## config.mk

```make
export PLATFORM = asap7
export DESIGN_NAME = vga_pixel_fetch
export DESIGN_NICKNAME = d
export VERILOG_FILES = /design/src/rtl/vga_pixel_fetch.sv
export SDC_FILE = /design/constraint.sdc
export NUM_CORES = 1
export LEC_CHECK = 0
export BUFFER_PORTS_ARGS = -buffer_cell BUFx2_ASAP7_75t_R
export CORE_MARGIN = 1.5
export CORE_UTILIZATION = 47
export CORNER = WC
export DETAILED_ROUTE_END_ITERATION = 10
export HOLD_SLACK_MARGIN = 3.0
export PLACE_DENSITY_LB_ADDON = 0.15
export SKIP_LAST_GASP = 1
export SYNTH_ARGS = -nofsm -noshare
export SYNTH_HDL_FRONTEND = slang
export SYNTH_SLANG_ARGS = --single-unit
```

## constraint.sdc

```tcl
# times in ps, capacitances in fF
create_clock -name vga_clk -period 924 [get_ports vga_clk]
set_clock_uncertainty 20 [all_clocks]
set_input_delay 184.8 -clock vga_clk [delete_from_list [all_inputs] [get_ports vga_clk]]
set_output_delay 184.8 -clock vga_clk [all_outputs]
set_load 0.5 [all_outputs]
```

## src/rtl/vga_pixel_fetch.sv

```systemverilog
// Raster tracker and framebuffer reader: turns sync-generator blank/HS/VS into 24-bit pixels.
// Latency: an input sampled at posedge t appears on vga_* at posedge t+RD_LAT+2.
// Backpressure: none; the RAM must accept a read every cycle, and the output streams at the pixel rate.
//
// Ports:
//   vga_clk, reset_n                  pixel clock (posedge) and async active-low reset
//   blank_n_in, hs_in, vs_in          raw timing from the sync generator
//   fb_rd_en, fb_rd_addr, fb_rd_data  framebuffer read port (data RD_LAT cycles after the strobe)
//   vga_r/g/b, vga_hs, vga_vs, vga_blank_n  aligned pixel stream
//   frame_start                       one-cycle pulse on each vs high-to-low transition
module vga_pixel_fetch #(
  parameter int FB_WIDTH  = 160,
  parameter int FB_HEIGHT = 120,
  parameter int SCALE     = 4,
  parameter int ADDR_W    = 15,
  parameter int RD_LAT    = 2
) (
  input  logic              vga_clk,
  input  logic              reset_n,
  input  logic              blank_n_in,
  input  logic              hs_in,
  input  logic              vs_in,
  output logic              fb_rd_en,
  output logic [ADDR_W-1:0] fb_rd_addr,
  input  logic [5:0]        fb_rd_data,
  output logic [7:0]        vga_r,
  output logic [7:0]        vga_g,
  output logic [7:0]        vga_b,
  output logic              vga_hs,
  output logic              vga_vs,
  output logic              vga_blank_n,
  output logic              frame_start
);

  localparam int X_MAX = FB_WIDTH * SCALE;
  localparam int Y_MAX = FB_HEIGHT * SCALE;
  localparam int SX_W  = $clog2(X_MAX) + 2;
  localparam int SY_W  = $clog2(Y_MAX) + 2;
  localparam int SUB_W = (SCALE > 1) ? $clog2(SCALE) : 1;
  localparam int FX_W  = $clog2(FB_WIDTH) + 1;
  localparam int DLY   = RD_LAT + 2;

  localparam logic [SX_W-1:0]   SX_LIM    = SX_W'(X_MAX);
  localparam logic [SX_W-1:0]   SX_SAT    = '1;
  localparam logic [SY_W-1:0]   SY_LIM    = SY_W'(Y_MAX);
  localparam logic [SY_W-1:0]   SY_SAT    = '1;
  localparam logic [SUB_W-1:0]  SUB_TOP   = SUB_W'(SCALE - 1);
  localparam logic [ADDR_W-1:0] ROW_STEP  = ADDR_W'(FB_WIDTH);
  localparam logic [ADDR_W-1:0] LAST_BASE = ADDR_W'((FB_HEIGHT - 1) * FB_WIDTH);

  typedef enum logic {UNSYNCED, SYNCED} sync_state_t;
  sync_state_t state, state_nxt;

  logic              blank_r, hs_r, vs_r;
  logic [DLY-1:0]    blank_d, hs_d, vs_d;
  logic [SX_W-1:0]   sx;
  logic [SUB_W-1:0]  sub_x;
  logic [FX_W-1:0]   fx;
  logic [SY_W-1:0]   sy;
  logic [SUB_W-1:0]  sub_y;
  logic [ADDR_W-1:0] line_base;
  logic [RD_LAT-1:0] vld_d;
  logic              run_x, line_end, rd_req;
  logic [7:0]        r_nxt, g_nxt, b_nxt;

  // vs low overrides a (malformed) high blank_n: the x counters stay cleared.
  assign run_x    = blank_r & vs_r;
  // blank_d[0] is the previous sample of blank_n.
  assign line_end = blank_d[0] & ~blank_r;

  assign vga_blank_n = blank_d[DLY-1];
  assign vga_hs      = hs_d[DLY-1];
  assign vga_vs      = vs_d[DLY-1];

  always_ff @(posedge vga_clk or negedge reset_n) begin
    if (!reset_n) begin
      blank_r <= 1'b0;
      hs_r    <= 1'b1;
      vs_r    <= 1'b1;
      blank_d <= '0;
      hs_d    <= '1;
      vs_d    <= '1;
    end else begin
      blank_r <= blank_n_in;
      hs_r    <= hs_in;
      vs_r    <= vs_in;
      blank_d <= {blank_d[DLY-2:0], blank_r};
      hs_d    <= {hs_d[DLY-2:0], hs_r};
      vs_d    <= {vs_d[DLY-2:0], vs_r};
    end
  end

  // Horizontal position; sx saturates so an endless blank_n high never wraps back into range.
  always_ff @(posedge vga_clk or negedge reset_n) begin
    if (!reset_n) begin
      sx    <= '0;
      sub_x <= '0;
      fx    <= '0;
    end else if (!run_x) begin
      sx    <= '0;
      sub_x <= '0;
      fx    <= '0;
    end else begin
      if (sx != SX_SAT) sx <= sx + SX_W'(1);
      if (sub_x == SUB_TOP) begin
        sub_x <= '0;
        fx    <= fx + FX_W'(1);
      end else begin
        sub_x <= sub_x + SUB_W'(1);
      end
    end
  end

  // Vertical position; line_base tracks fy*FB_WIDTH by addition and stops at the last row.
  always_ff @(posedge vga_clk or negedge reset_n) begin
    if (!reset_n) begin
      sy        <= '0;
      sub_y     <= '0;
      line_base <= '0;
    end else if (!vs_r) begin
      sy        <= '0;
      sub_y     <= '0;
      line_base <= '0;
    end else if (line_end) begin
      if (sy != SY_SAT) sy <= sy + SY_W'(1);
      if (sub_y == SUB_TOP) begin
        sub_y <= '0;
        if (line_base != LAST_BASE) line_base <= line_base + ROW_STEP;
      end else begin
        sub_y <= sub_y + SUB_W'(1);
      end
    end
  end

  always_ff @(posedge vga_clk or negedge reset_n) begin
    if (!reset_n) state <= UNSYNCED;
    else          state <= state_nxt;
  end

  always_comb begin
    state_nxt = state;
    rd_req    = 1'b0;
    if (!vs_r) state_nxt = SYNCED;
    rd_req = (state == SYNCED) && run_x && (sx < SX_LIM) && (sy < SY_LIM);
  end

  always_ff @(posedge vga_clk or negedge reset_n) begin
    if (!reset_n) begin
      fb_rd_en    <= 1'b0;
      fb_rd_addr  <= '0;
      vld_d       <= '0;
      frame_start <= 1'b0;
    end else begin
      fb_rd_en    <= rd_req;
      if (rd_req) fb_rd_addr <= line_base + ADDR_W'(fx);
      // vld_d[RD_LAT-1] lines up with fb_rd_data being valid.
      vld_d       <= (vld_d << 1) | RD_LAT'(fb_rd_en);
      frame_start <= vs_d[0] & ~vs_r;
    end
  end

  // Each 2-bit channel is replicated to 8 bits so 2'b11 maps to full scale.
  always_comb begin
    r_nxt = 8'h00;
    g_nxt = 8'h00;
    b_nxt = 8'h00;
    if (vld_d[RD_LAT-1] && blank_d[RD_LAT]) begin
      r_nxt = {4{fb_rd_data[5:4]}};
      g_nxt = {4{fb_rd_data[3:2]}};
      b_nxt = {4{fb_rd_data[1:0]}};
    end
  end

  always_ff @(posedge vga_clk or negedge reset_n) begin
    if (!reset_n) begin
      vga_r <= 8'h00;
      vga_g <= 8'h00;
      vga_b <= 8'h00;
    end else begin
      vga_r <= r_nxt;
      vga_g <= g_nxt;
      vga_b <= b_nxt;
    end
  end

endmodule
```

-- After elaboration in Yosys (flattened, before gate mapping)
Index checks and enable logic that the tools add are counted.
- add/subtract/negate cells: 7
- multiply operators: 0
- divide/modulo/power cells: 0
- $lt $le $gt $ge: 2
- equality and inequality tests: 11
- shifts and indexed selects: 0
- mux-type cells: 19
- bitwise gates (word level): 6
- reductions and logical operators: 6
- operators by type and width (operator ; count):
    $mux W15 ; 4
    $mux W11 ; 3
    $mux W12 ; 2
    $mux W8 ; 3
    $mux W9 ; 2
    $add A15 B8 Y15 const B ; 1
    $add A15 B9 Y15 ; 1
    $ne A15 B15 Y1 const B ; 1
    $add A12 B1 Y12 const B ; 1
    $lt A12 B10 Y1 const B ; 1
    $ne A12 B12 Y1 const B ; 1
    $ne A2 B1 Y1 const B ; 6
    $add A11 B1 Y11 const B ; 1
    $lt A11 B9 Y1 const B ; 1
    $ne A11 B11 Y1 const B ; 1
    $mux W2 ; 5
    $add A9 B1 Y9 const B ; 1
    $add A2 B1 Y2 const B ; 2
    $eq A2 B2 Y1 const B ; 2
    $logic_and A1 B1 Y1 ; 4
    $and A1 B1 Y1 ; 3
    $reduce_and A3 Y1 ; 1
    $not A1 Y1 ; 2
    $or A2 B1 Y2 ; 1
    $reduce_and A2 Y1 ; 1
- register bits after elaboration: 110
- latch bits: 0
- bits in writable memories: 0
- memory bits (read-only): 0
- input port bits: 11
- output and inout port bits: 44
- memories: 0

-- Depth between registers and ports, before layout
Gate-level depths: netlist of run 1.
- word-level depth: 5
- depth in mapped cells: 8

-- Worst setup path after synthesis of run 1
Ideal clock, no wire load.
- kind: register -> register
- start point: register sy[0]
- end point: register sy[8]
- library setup time: 35.4 ps
- arrival: 414.9 ps
- required time: 868.6 ps
- slack: 453.8 ps
- stages on the path, launching flop included: 7
- buffers on the path: 2
- cell sequence: DFFASRHQNx1 OR5x1 BUFx6f OR5x1 OAI21x1 BUFx6f AO221x2
- longest elaborated chain between the ends: 4
- elaborated cells on any way between the ends: 7
- classes of those cells: add/sub (1); eq/ne (2); mux (3); reduce/logical (1)
- RTL lines (what ; line ; RTL):
    start: declaration ; 59 ; logic [SY_W-1:0] sy;
    start signal: assignment ; 125 ; if (sy != SY_SAT) sy <= sy + SY_W'(1);
    $add A11 B1 Y11 ; 125 ;
    $mux W11 ; 125 ;
    $mux W11 ; 124 ; end else if (line_end) begin
    $mux W11 ; 120 ; end else if (!vs_r) begin
Several ways; a longest one is shown, not always the timed one. The select of a mux whose other input is x is not followed.
A chain may end at the register's enable or synchronous reset.

-- Worst setup path after layout of run 1
- start point: register vs_r
- end point: register fx[8]
- longest elaborated chain between the ends: 2
- elaborated cells on any way between the ends: 3
- classes of those cells: eq/ne (1); mux (1); bitwise (1)
- RTL lines (what ; line ; RTL):
    start: declaration ; 54 ; logic blank_r, hs_r, vs_r;
    start signal: assignment ; 86 ; vs_r <= vs_in;
    $and A1 B1 Y1 * ; 67 ; assign run_x = blank_r & vs_r;
    $ne A2 B1 Y1 (no line) or $mux W9 (tied branches) ; n/a ;
    end signal: assignment ; 107 ; fx <= fx + FX_W'(1);
    end: declaration ; 58 ; logic [FX_W-1:0] fx;
Mark *: on every way between the ends. The rest lies on a longest branch, timed or not.

==> PnR_summary.wiki, run 1 <==
{| class="wikitable"
! Metric !! Value
|-
| Total setup buffers inserted after CTS || 0
|-
| Final estimated routing congestion in global placement || 0.5200
|-
| Die Area || 214.6 um^2
|-
| Summed instance area of the synthesized netlist || 63.79 um^2
|-
| Lkg Pwr || a little over 700 nW
|-
| Critical Path Source Type || flip-flop
|-
| Deepest level of the CTS H-tree || 3
|-
| Post-CTS resize count || 0
|-
| Area growth syn-to-layout || 14.19%
|-
| Clock sink count || 87
|-
| Fill count || 699
|-
| Max clock buf depth || 2
|-
| Classification of the worst setup path || flip-flop to flip-flop
|-
| Initial core utilization || 0.4845
|-
| Multi-input combinational cell area || ~25 um^2
|-
| Portion of the clock cycle consumed by the worst path in the final layout || 0.6130
|-
| Fraction of the yosys area taken by sequential cells || 0.5170
|-
| #FFs+latches synth || 87
|-
| Register clock-pin slew on the reported worst setup and hold paths || 38 ps
|-
| Data arrival time at the worst-slack endpoint || ~600 ps
|-
| Tmin final || approximately 570 ps
|-
| Detailed-route vias per instance || 6.015
|-
| Number of buffers inserted for hold repair after clock tree synthesis || 0
|-
| Slack of the worst reg-to-reg path || about 360 ps
|-
| Die extent in y || 14.65 um
|-
| Detailed-route wire length || around 940 um
|-
| Count of final hold-check violations || 0
|-
| TritonCTS Buffers || 9
|-
| Detail Route Antenna Nets || 0
|-
| Placement Rows || between 40 and 50
|-
| Leading cell types in the layout, fill and taps excluded || 87 x DFFASRHQNx1_ASAP7_75t_R, 87 x TIEHIx1_ASAP7_75t_R, 59 x INVx1_ASAP7_75t_R, 56 x BUFx2_ASAP7_75t_R, 26 x AND2x2_ASAP7_75t_R
|-
| Origin of the worst setup path || vs_r
|-
| Fin Setup TNS || 0 ps
|-
| Mean cell area of the mapped netlist || ~0.15 um^2
|-
| Sequential cell area || about 33 um^2
|-
| Global-route wire length before repair || roughly 1.6 mm
|-
| Number of maximum-capacitance violations || 0
|-
| Count of pins over their slew limit || 0
|-
| Routed len/inst || between 1.5 and 2 um
|-
| Core box area || 131.7 um^2
|-
| Cell count along the critical path || 7
|-
| Worst VDD drop || 827.0 uV
|-
| Total power draw || 0.1352 mW
|-
| IO Count || between 50 and 60
|-
| Destination of the worst register-to-register timing path || fx[8]
|-
| Dominant cell type by count on the critical path || BUFx2_ASAP7_75t_R
|-
| Peak clock frequency supported by timing || approximately 1800 MHz
|-
| Status || finished clean
|-
| Kind of path behind the tightest hold check || flip-flop to flip-flop
|-
| Total congestion overflow after global routing || 0
|-
| M4 Wirelength || about 62 um
|-
| Final core occ || 0.5533
|-
| Worst slew slack as a fraction of its limit || 0.2814
|-
| Required time reported for the critical path endpoint || 970 ps
|-
| X dimension of the die || about 15 um
|-
| Crit path capture || fx[8]
|-
| Worst path buffer plus inverter count || 2
|-
| R2R cell count || 7
|-
| Post-route M2 wirelength || 407 um
|-
| Worst-path fanout max || 25
|-
| # DRC || 0
|-
| Pin count of the biggest net entering global routing || 66
|-
| Slew at the pin with the worst max-slew slack || 230.0 ps
|-
| Cells after Synth || approximately 410
|-
| Vias in the first global route || 3,516
|-
| Critical register-to-register path startpoint || vs_r
|-
| Fraction of final layout cells with drive strength greater than 1 || 0.3503
|-
| Worst path cell trace || BUFx2, NOR2x1, BUFx2, AO211x2, OR5x1, XOR2x2, AND2x2
|-
| Insertion delay of the later-clocked pin in the worst-skew pair || around 94 ps
|-
| Slowest-stage cell, CP || DFFASRHQNx1_ASAP7_75t_R
|-
| Yosys cell types || 40
|-
| Final setup vio count || 0
|-
| Unrepaired setup endpoints after global routing || false
|-
| Setup crit end kind || flip-flop
|-
| Antenna Diode Count || 0
|-
| Total number of vias || 3,699
|-
| Largest stage delay on the critical path || between 80 and 90 ps
|-
| M3 Routed Length || 437 um
|-
| Overall routing resource usage || 0.05646
|-
| DP Wirelength || slightly below 700 um
|-
| Power per Cell Area || 1856 mW/mm^2
|-
| DR pass1 iterations || 4
|-
| Net count, final || 538
|-
| Drt initial violations || approximately 110
|-
| Yosys warning count || 1
|-
| # port buffers || 54
|-
| TritonCTS clock tree || done
|-
| Cell family with the largest share of critical-path delay || buffers and inverters
|-
| Clock root buffer || BUFx4_ASAP7_75t_R
|}
==> cell families (layout without fill, tap and decap cells) <==
logic type,Yosys count,in the layout,share of synthesized area
adders and majority gates,1,1,0.002057
xor gates and xnor gates,24,24,0.06057
other,1,87,0.0006857
and+or+nand+nor,121,121,0.1778
AOI/OAI and AO/OA,78,78,0.1509
DFF,87,87,0.5170
buffers and inverters,100,133,0.09097
==> cell usage after synthesis <==
cell type	instances	area, um^2
BUFx3_ASAP7_75t_R	3	0.2624
OR4x1_ASAP7_75t_R	5	0.5103
AND4x1_ASAP7_75t_R	3	0.3062
MAJx2_ASAP7_75t_R	1	0.1312
AND3x1_ASAP7_75t_R	13	1.137
XNOR2x1_ASAP7_75t_R	1	0.1750
OAI22x1_ASAP7_75t_R	1	0.1458
OR3x1_ASAP7_75t_R	12	1.050
BUFx2_ASAP7_75t_R	33	2.406
DFFASRHQNx1_ASAP7_75t_R	87	32.98
AO221x1_ASAP7_75t_R	1	0.1458
OAI21x1_ASAP7_75t_R	17	1.983
NOR3x1_ASAP7_75t_R	2	0.3208
NOR2x1_ASAP7_75t_R	12	1.050
OR2x2_ASAP7_75t_R	15	1.312
NAND2x1_ASAP7_75t_R	19	1.662
XOR2x2_ASAP7_75t_R	13	2.085
AO21x2_ASAP7_75t_R	2	0.2041
OA21x2_ASAP7_75t_R	24	2.449
AND2x4_ASAP7_75t_R	2	0.2916
AO211x2_ASAP7_75t_R	1	0.2333
OA211x2_ASAP7_75t_R	4	0.4666
AND2x2_ASAP7_75t_R	26	2.274
OR3x2_ASAP7_75t_R	1	0.1021
AOI21x1_ASAP7_75t_R	8	0.9331
OR5x2_ASAP7_75t_R	1	0.1312
OA31x2_ASAP7_75t_R	1	0.2187
OR4x2_ASAP7_75t_R	3	0.3499
BUFx6f_ASAP7_75t_R	3	0.4374
AO31x2_ASAP7_75t_R	6	1.400
INVx1_ASAP7_75t_R	59	2.581
XNOR2x2_ASAP7_75t_R	10	1.604
AO21x1_ASAP7_75t_R	9	0.7873
OR5x1_ASAP7_75t_R	6	0.6998
AO221x2_ASAP7_75t_R	1	0.1604
NOR2x2_ASAP7_75t_R	1	0.1458
TIEHIx1_ASAP7_75t_R	1	0.04374
INVx2_ASAP7_75t_R	2	0.1166
AOI22x1_ASAP7_75t_R	1	0.1458
AOI211x1_ASAP7_75t_R	2	0.3499
==> worst register-to-register path: cells and delay by family, from the launching register on <==
| family | cells | stage delay [ps] |
|---|---|---|
| flip-flops | 1 | 86 |
| AO/OA/AOI/OAI | 1 | 62 |
| buffers and inverters | 2 | 158 |
| AND/OR/NAND/NOR | 3 | 158 |
| XOR/XNOR | 1 | 56 |
==> through the flow <==
stage	hold WS, ps	instances	setup WS (ps)	area (um^2)
floorplan	47.23	498	453.8	67.55
global placement	47.34	600	374.0	71.12
detailed placement	47.64	600	366.6	71.12
CTS	46.26	615	359.6	72.84
global route	49.47	615	339.2	72.84
finish	44.58	615	357.6	72.84
==> sequential cells by signal, indices dropped and copies added, names as in the netlist, 2 cells and up <==
register    count
sub_x           2
vga_b           2
line_base      10
blank_d         4
sy             11
vs_d            4
fb_rd_addr     15
vga_r           2
hs_d            4
fx              9
vld_d           2
vga_g           2
sx             12
sub_y           2
==> power by group <==
group          internal (mW)  leakage, nW  total (mW)  switching [mW]
clock network         0.0252         29.7      0.0530          0.0278
registers             0.0602          179      0.0631         0.00273
logic                0.00824          518      0.0191          0.0103
total                 0.0936          726       0.135          0.0409
==> per-layer routing <==
metal	vias up	part of all wire	GRT usage
M6	0	0	0
M1	1448	-	-
M5	0	0.033	0.02364
M4	34	0.066	0.01519
M3	154	0.47	0.1050
M7	-	0	0
M2	2063	0.43	0.1348
==> cell type report <==
| class | instances | share of cell area |
|---|---|---|
| clock buffers | 13 | 0.02162 |
| clock inverters | 2 | 0.002002 |
| inverters | 61 | 0.03703 |
| multi-input cells | 224 | 0.3427 |
| flip-flops and latches | 87 | 0.4528 |
| well taps | 84 | 0.03363 |
| tie cells | 87 | 0.05224 |
| repair buffers | 57 | 0.05805 |
==> worst min-delay path by stage <==
stage / startpoint / end / slack (ps) / cells past startpoint
after floorplan: blank_d[1] / blank_d[2] / 47 / 1
after global placement: hs_d[2] / hs_d[3] / 47 / 1
after detailed placement: hs_d[2] / hs_d[3] / 48 / 1
after CTS: vs_d[0] / vs_d[1] / 46 / 1
after global routing: hs_d[2] / hs_d[3] / 49 / 1
final: vs_d[0] / vs_d[1] / 45 / 1
Note: power is estimated with default switching activity, not from simulation.
==> inputs of run 2 (changes only) <==
==> constraint.sdc (replaced) <==
# times in ps, capacitances in fF
create_clock -name vga_clk -period 470 [get_ports vga_clk]
set_clock_uncertainty 20 [all_clocks]
set_input_delay 94 -clock vga_clk [delete_from_list [all_inputs] [get_ports vga_clk]]
set_output_delay 94 -clock vga_clk [all_outputs]
set_load 0.5 [all_outputs]
==> run 2 against run 1 <==
Against the previous run:
- total power is 96% higher
- die area unchanged
- register-to-register slack got worse by 340 ps
- fmax increased by 25%
- cell area increased by 4.5%
- global-route usage is 0.43 points higher
- critical path depth down 2
- count of clock-buffer cells in the layout fell by 1
- core utilization grew 2.5 points
- first-iteration DRC count decreased by 47%
- combinational power increased by 120%
==> PnR_summary.wiki, run 2 (synthesized netlist as in run 1, its figures left out) <==
{| class="wikitable"
! Metric !! Value
|-
| Status || finished clean (unchanged)
|-
| Detail Route Antenna Nets || 0 (unchanged)
|-
| Vias in the first global route || 3,716 (was 3,516)
|-
| Internal power || 0.1805 mW (was 0.09358 mW)
|-
| Regs by FF count || fb_rd_addr: 15 flops, sx: 12 flops, sy: 11 flops (unchanged)
|-
| Largest stage delay on the critical path || 105 ps (was 86 ps)
|-
| DR pass1 iterations || 3 (was 4)
|-
| Worst-case setup slack after placement || 29.82 ps (was 366.6 ps)
|-
| Count of final hold-check violations || 0 (unchanged)
|-
| Register containing the most flip-flops in the final layout || fb_rd_addr (unchanged)
|-
| Post-CTS resize count || 0 (unchanged)
|-
| Initial core utilization || 0.4845 (unchanged)
|-
| Max reg flops || 15 (unchanged)
|-
| Power per Cell Area || 3489 mW/mm^2 (was 1856 mW/mm^2)
|-
| Classification of the worst setup path || flip-flop to flip-flop (unchanged)
|-
| # DRC || 0 (unchanged)
|-
| M4 demand-to-capacity share in global routing || 0.01686 (was 0.01519)
|-
| Unrepaired setup endpoints after global routing || false (unchanged)
|-
| Data arrival time at the worst-slack endpoint || 499 ps (was 612 ps)
|-
| Most common library cell in the layout ignoring fill and taps || BUFx2_ASAP7_75t_R
|-
| Total congestion overflow after global routing || 0 (unchanged)
|-
| Register clock-pin slew on the reported worst setup and hold paths || 39 ps (was 38 ps)
|-
| Area growth syn-to-layout || 19.34% (was 14.19%)
|-
| Placement-stage cell area || 73.48 um^2 (was 71.12 um^2)
|-
| Clock root buffer || BUFx4_ASAP7_75t_R (unchanged)
|-
| GR Util M2 || 0.1392 (was 0.1348)
|-
| Setup WS post-layout || 17.42 ps (was 357.6 ps)
|-
| Core box area || 131.7 um^2 (unchanged)
|-
| Final setup vio count || 0 (unchanged)
|-
| Portion of the clock cycle consumed by the worst path in the final layout || 0.9629 (was 0.6130)
|-
| Worst slew slack as a fraction of its limit || 0.3812 (was 0.2814)
|-
| Routed len/inst || 1.505 um (was 1.525 um)
|-
| Final estimated routing congestion in global placement || 0.5271 (was 0.5200)
|-
| Number of buffers inserted for hold repair after clock tree synthesis || 12 (was 0)
|-
| Fraction of final layout cells with drive strength greater than 1 || 0.4021 (was 0.3503)
|-
| Pin count of the biggest net entering global routing || 49 (was 66)
|-
| # port buffers || 54 (unchanged)
|-
| Slowest-stage cell, CP || DFFASRHQNx1_ASAP7_75t_R (unchanged)
|-
| Worst path buffer plus inverter count || 0 (was 2)
|-
| Power share of the clock group || 0.380 (was 0.392)
|-
| Setup crit end kind || flip-flop (unchanged)
|-
| Insertion delay of the later-clocked pin in the worst-skew pair || 95 ps (was 94 ps)
|-
| Portion of total power attributed to sequential cells || 0.460 (was 0.467)
|-
| TritonCTS clock tree || done (unchanged)
|-
| Required time reported for the critical path endpoint || 516 ps (was 970 ps)
|-
| GRT Max-Usage Layer || M2 (unchanged)
|-
| Max clock buf depth || 2 (unchanged)
|-
| Placement Rows || 42 (unchanged)
|-
| Clock sink count || 87 (unchanged)
|-
| Cell family with the largest share of critical-path delay || simple AND/OR/NAND/NOR gates (was buffers and inverters)
|-
| Kind of path behind the tightest hold check || primary input to flip-flop (was flip-flop to flip-flop)
|-
| Detailed-route vias per instance || 5.852 (was 6.015)
|-
| Overall routing resource usage || 0.06077 (was 0.05646)
|-
| Drt initial violations || 56 (was 106)
|-
| Count of pins over their slew limit || 0 (unchanged)
|-
| Combinational fraction of design power || 0.160 (was 0.141)
|-
| Post-route cell area || 76.12 um^2 (was 72.84 um^2)
|-
| Die Area || 214.6 um^2 (unchanged)
|-
| Worst path cell trace || OR4x1, OR5x1, OAI21x1, AO21x1, AO21x2 (was BUFx2, NOR2x1, BUFx2, AO211x2, OR5x1, XOR2x2, AND2x2)
|-
| Fin Setup TNS || 0 ps (unchanged)
|-
| Tmin final || 452.6 ps (was 566.4 ps)
|-
| Global-route wire length before repair || 1.691 mm (was 1.590 mm)
|-
| Deepest level of the CTS H-tree || 3 (unchanged)
|-
| IO Count || 55 (unchanged)
|-
| Detailed-route wire length || 995 um (was 938 um)
|-
| Critical Path Source Type || flip-flop (unchanged)
|-
| Number of maximum-capacitance violations || 0 (unchanged)
|-
| Peak clock frequency supported by timing || 2210 MHz (was 1766 MHz)
|-
| Lkg Pwr || 780.8 nW (was 726.0 nW)
|-
| Slew at the pin with the worst max-slew slack || 198.0 ps (was 230.0 ps)
|-
| Power spent charging and discharging nets || 0.08432 mW (was 0.04090 mW)
|-
| TritonCTS Buffers || 9 (unchanged)
|-
| Total number of vias || 3,868 (was 3,699)
|-
| Antenna Diode Count || 0 (unchanged)
|-
| M3 Use GR || 0.1167 (was 0.1050)
|-
| DP Wirelength || 739.8 um (was 688.5 um)
|-
| Net count, final || 583 (was 538)
|-
| Leading cell types in the layout, fill and taps excluded || 99 x BUFx2_ASAP7_75t_R, 87 x DFFASRHQNx1_ASAP7_75t_R, 87 x TIEHIx1_ASAP7_75t_R, 59 x INVx1_ASAP7_75t_R, 26 x AND2x2_ASAP7_75t_R (was 87 x DFFASRHQNx1_ASAP7_75t_R, 87 x TIEHIx1_ASAP7_75t_R, 59 x INVx1_ASAP7_75t_R, 56 x BUFx2_ASAP7_75t_R, 26 x AND2x2_ASAP7_75t_R)
|-
| Die extent in y || 14.65 um (unchanged)
|-
| X dimension of the die || 14.65 um (unchanged)
|-
| Worst-path fanout max || 12 (was 25)
|-
| Net Sw Frac || 0.3175 (was 0.3025)
|-
| Worst VDD drop || 1635 uV (was 827.0 uV)
|-
| Total setup buffers inserted after CTS || 0 (unchanged)
|}
[run 2: metal layers]
layer | share of wire | up-vias | wire length, um
M1 | - | 1539 | -
M2 | 0.42 | 2175 | 415
M3 | 0.49 | 122 | 484
M4 | 0.058 | 32 | 58
M5 | 0.037 | 0 | 37
M6 | 0 | 0 | 0
M7 | 0 | - | 0
[run 2: area by class of cell]
cell class,instances,area [um^2]
fillers,692,55.54
tie cells,87,3.805
clock inverters,4,0.3499
clock buffers,12,1.341
multi-input cells,224,24.96
well taps,84,2.449
inverters,61,2.697
repair buffers,102,7.538
flip-flops and latches,87,32.98
[run 2: metrics by stage]
stage	util	hold WS (ps)	total power, mW	cells
after floorplan	-	31.16	0.1546	498
after global routing	0.5782	16.15	0.2770	661
final	0.5782	25.81	0.2656	661
after detailed placement	0.5581	48.35	0.1669	632
after CTS	0.5776	10.08	0.2685	660
after global placement	0.5581	47.34	0.1663	632
[run 2: worst paths after layout]
kind                                 end     from  cells past startpoint  slack [ps]
min in group asynchronous  fb_rd_addr[7]  reset_n                      2          26
max                                sy[1]    sy[8]                      5          17
max in group asynchronous       vld_d[0]  reset_n                      3         234
min                                 hs_r    hs_in                      3          26
max reg2reg                        sy[1]    sy[8]                      5          17
min reg2reg                      vs_d[1]  vs_d[0]                      1          46
[run 2: worst reg2reg max path, stage by stage, from the launching register on]
cell and delay, ps:
DFFASRHQNx1_ASAP7_75t_R 105, OR4x1_ASAP7_75t_R 82, OR5x1_ASAP7_75t_R 88, OAI21x1_ASAP7_75t_R 50, AO21x1_ASAP7_75t_R 49, AO21x2_ASAP7_75t_R 31
[run 2: power groups by stage]
| stage | Clock [mW] | Combinational (mW) | Sequential (mW) |
|---|---|---|---|
| 6_report | 0.101 | 0.0424 | 0.122 |
| 5_1_grt | 0.109 | 0.0456 | 0.123 |
| 2_1_floorplan | 0 | 0.0293 | 0.125 |
| 3_5_place_dp | 0 | 0.0413 | 0.126 |
| 4_1_cts | 0.104 | 0.0427 | 0.122 |
| 3_3_place_gp | 0 | 0.0409 | 0.125 |
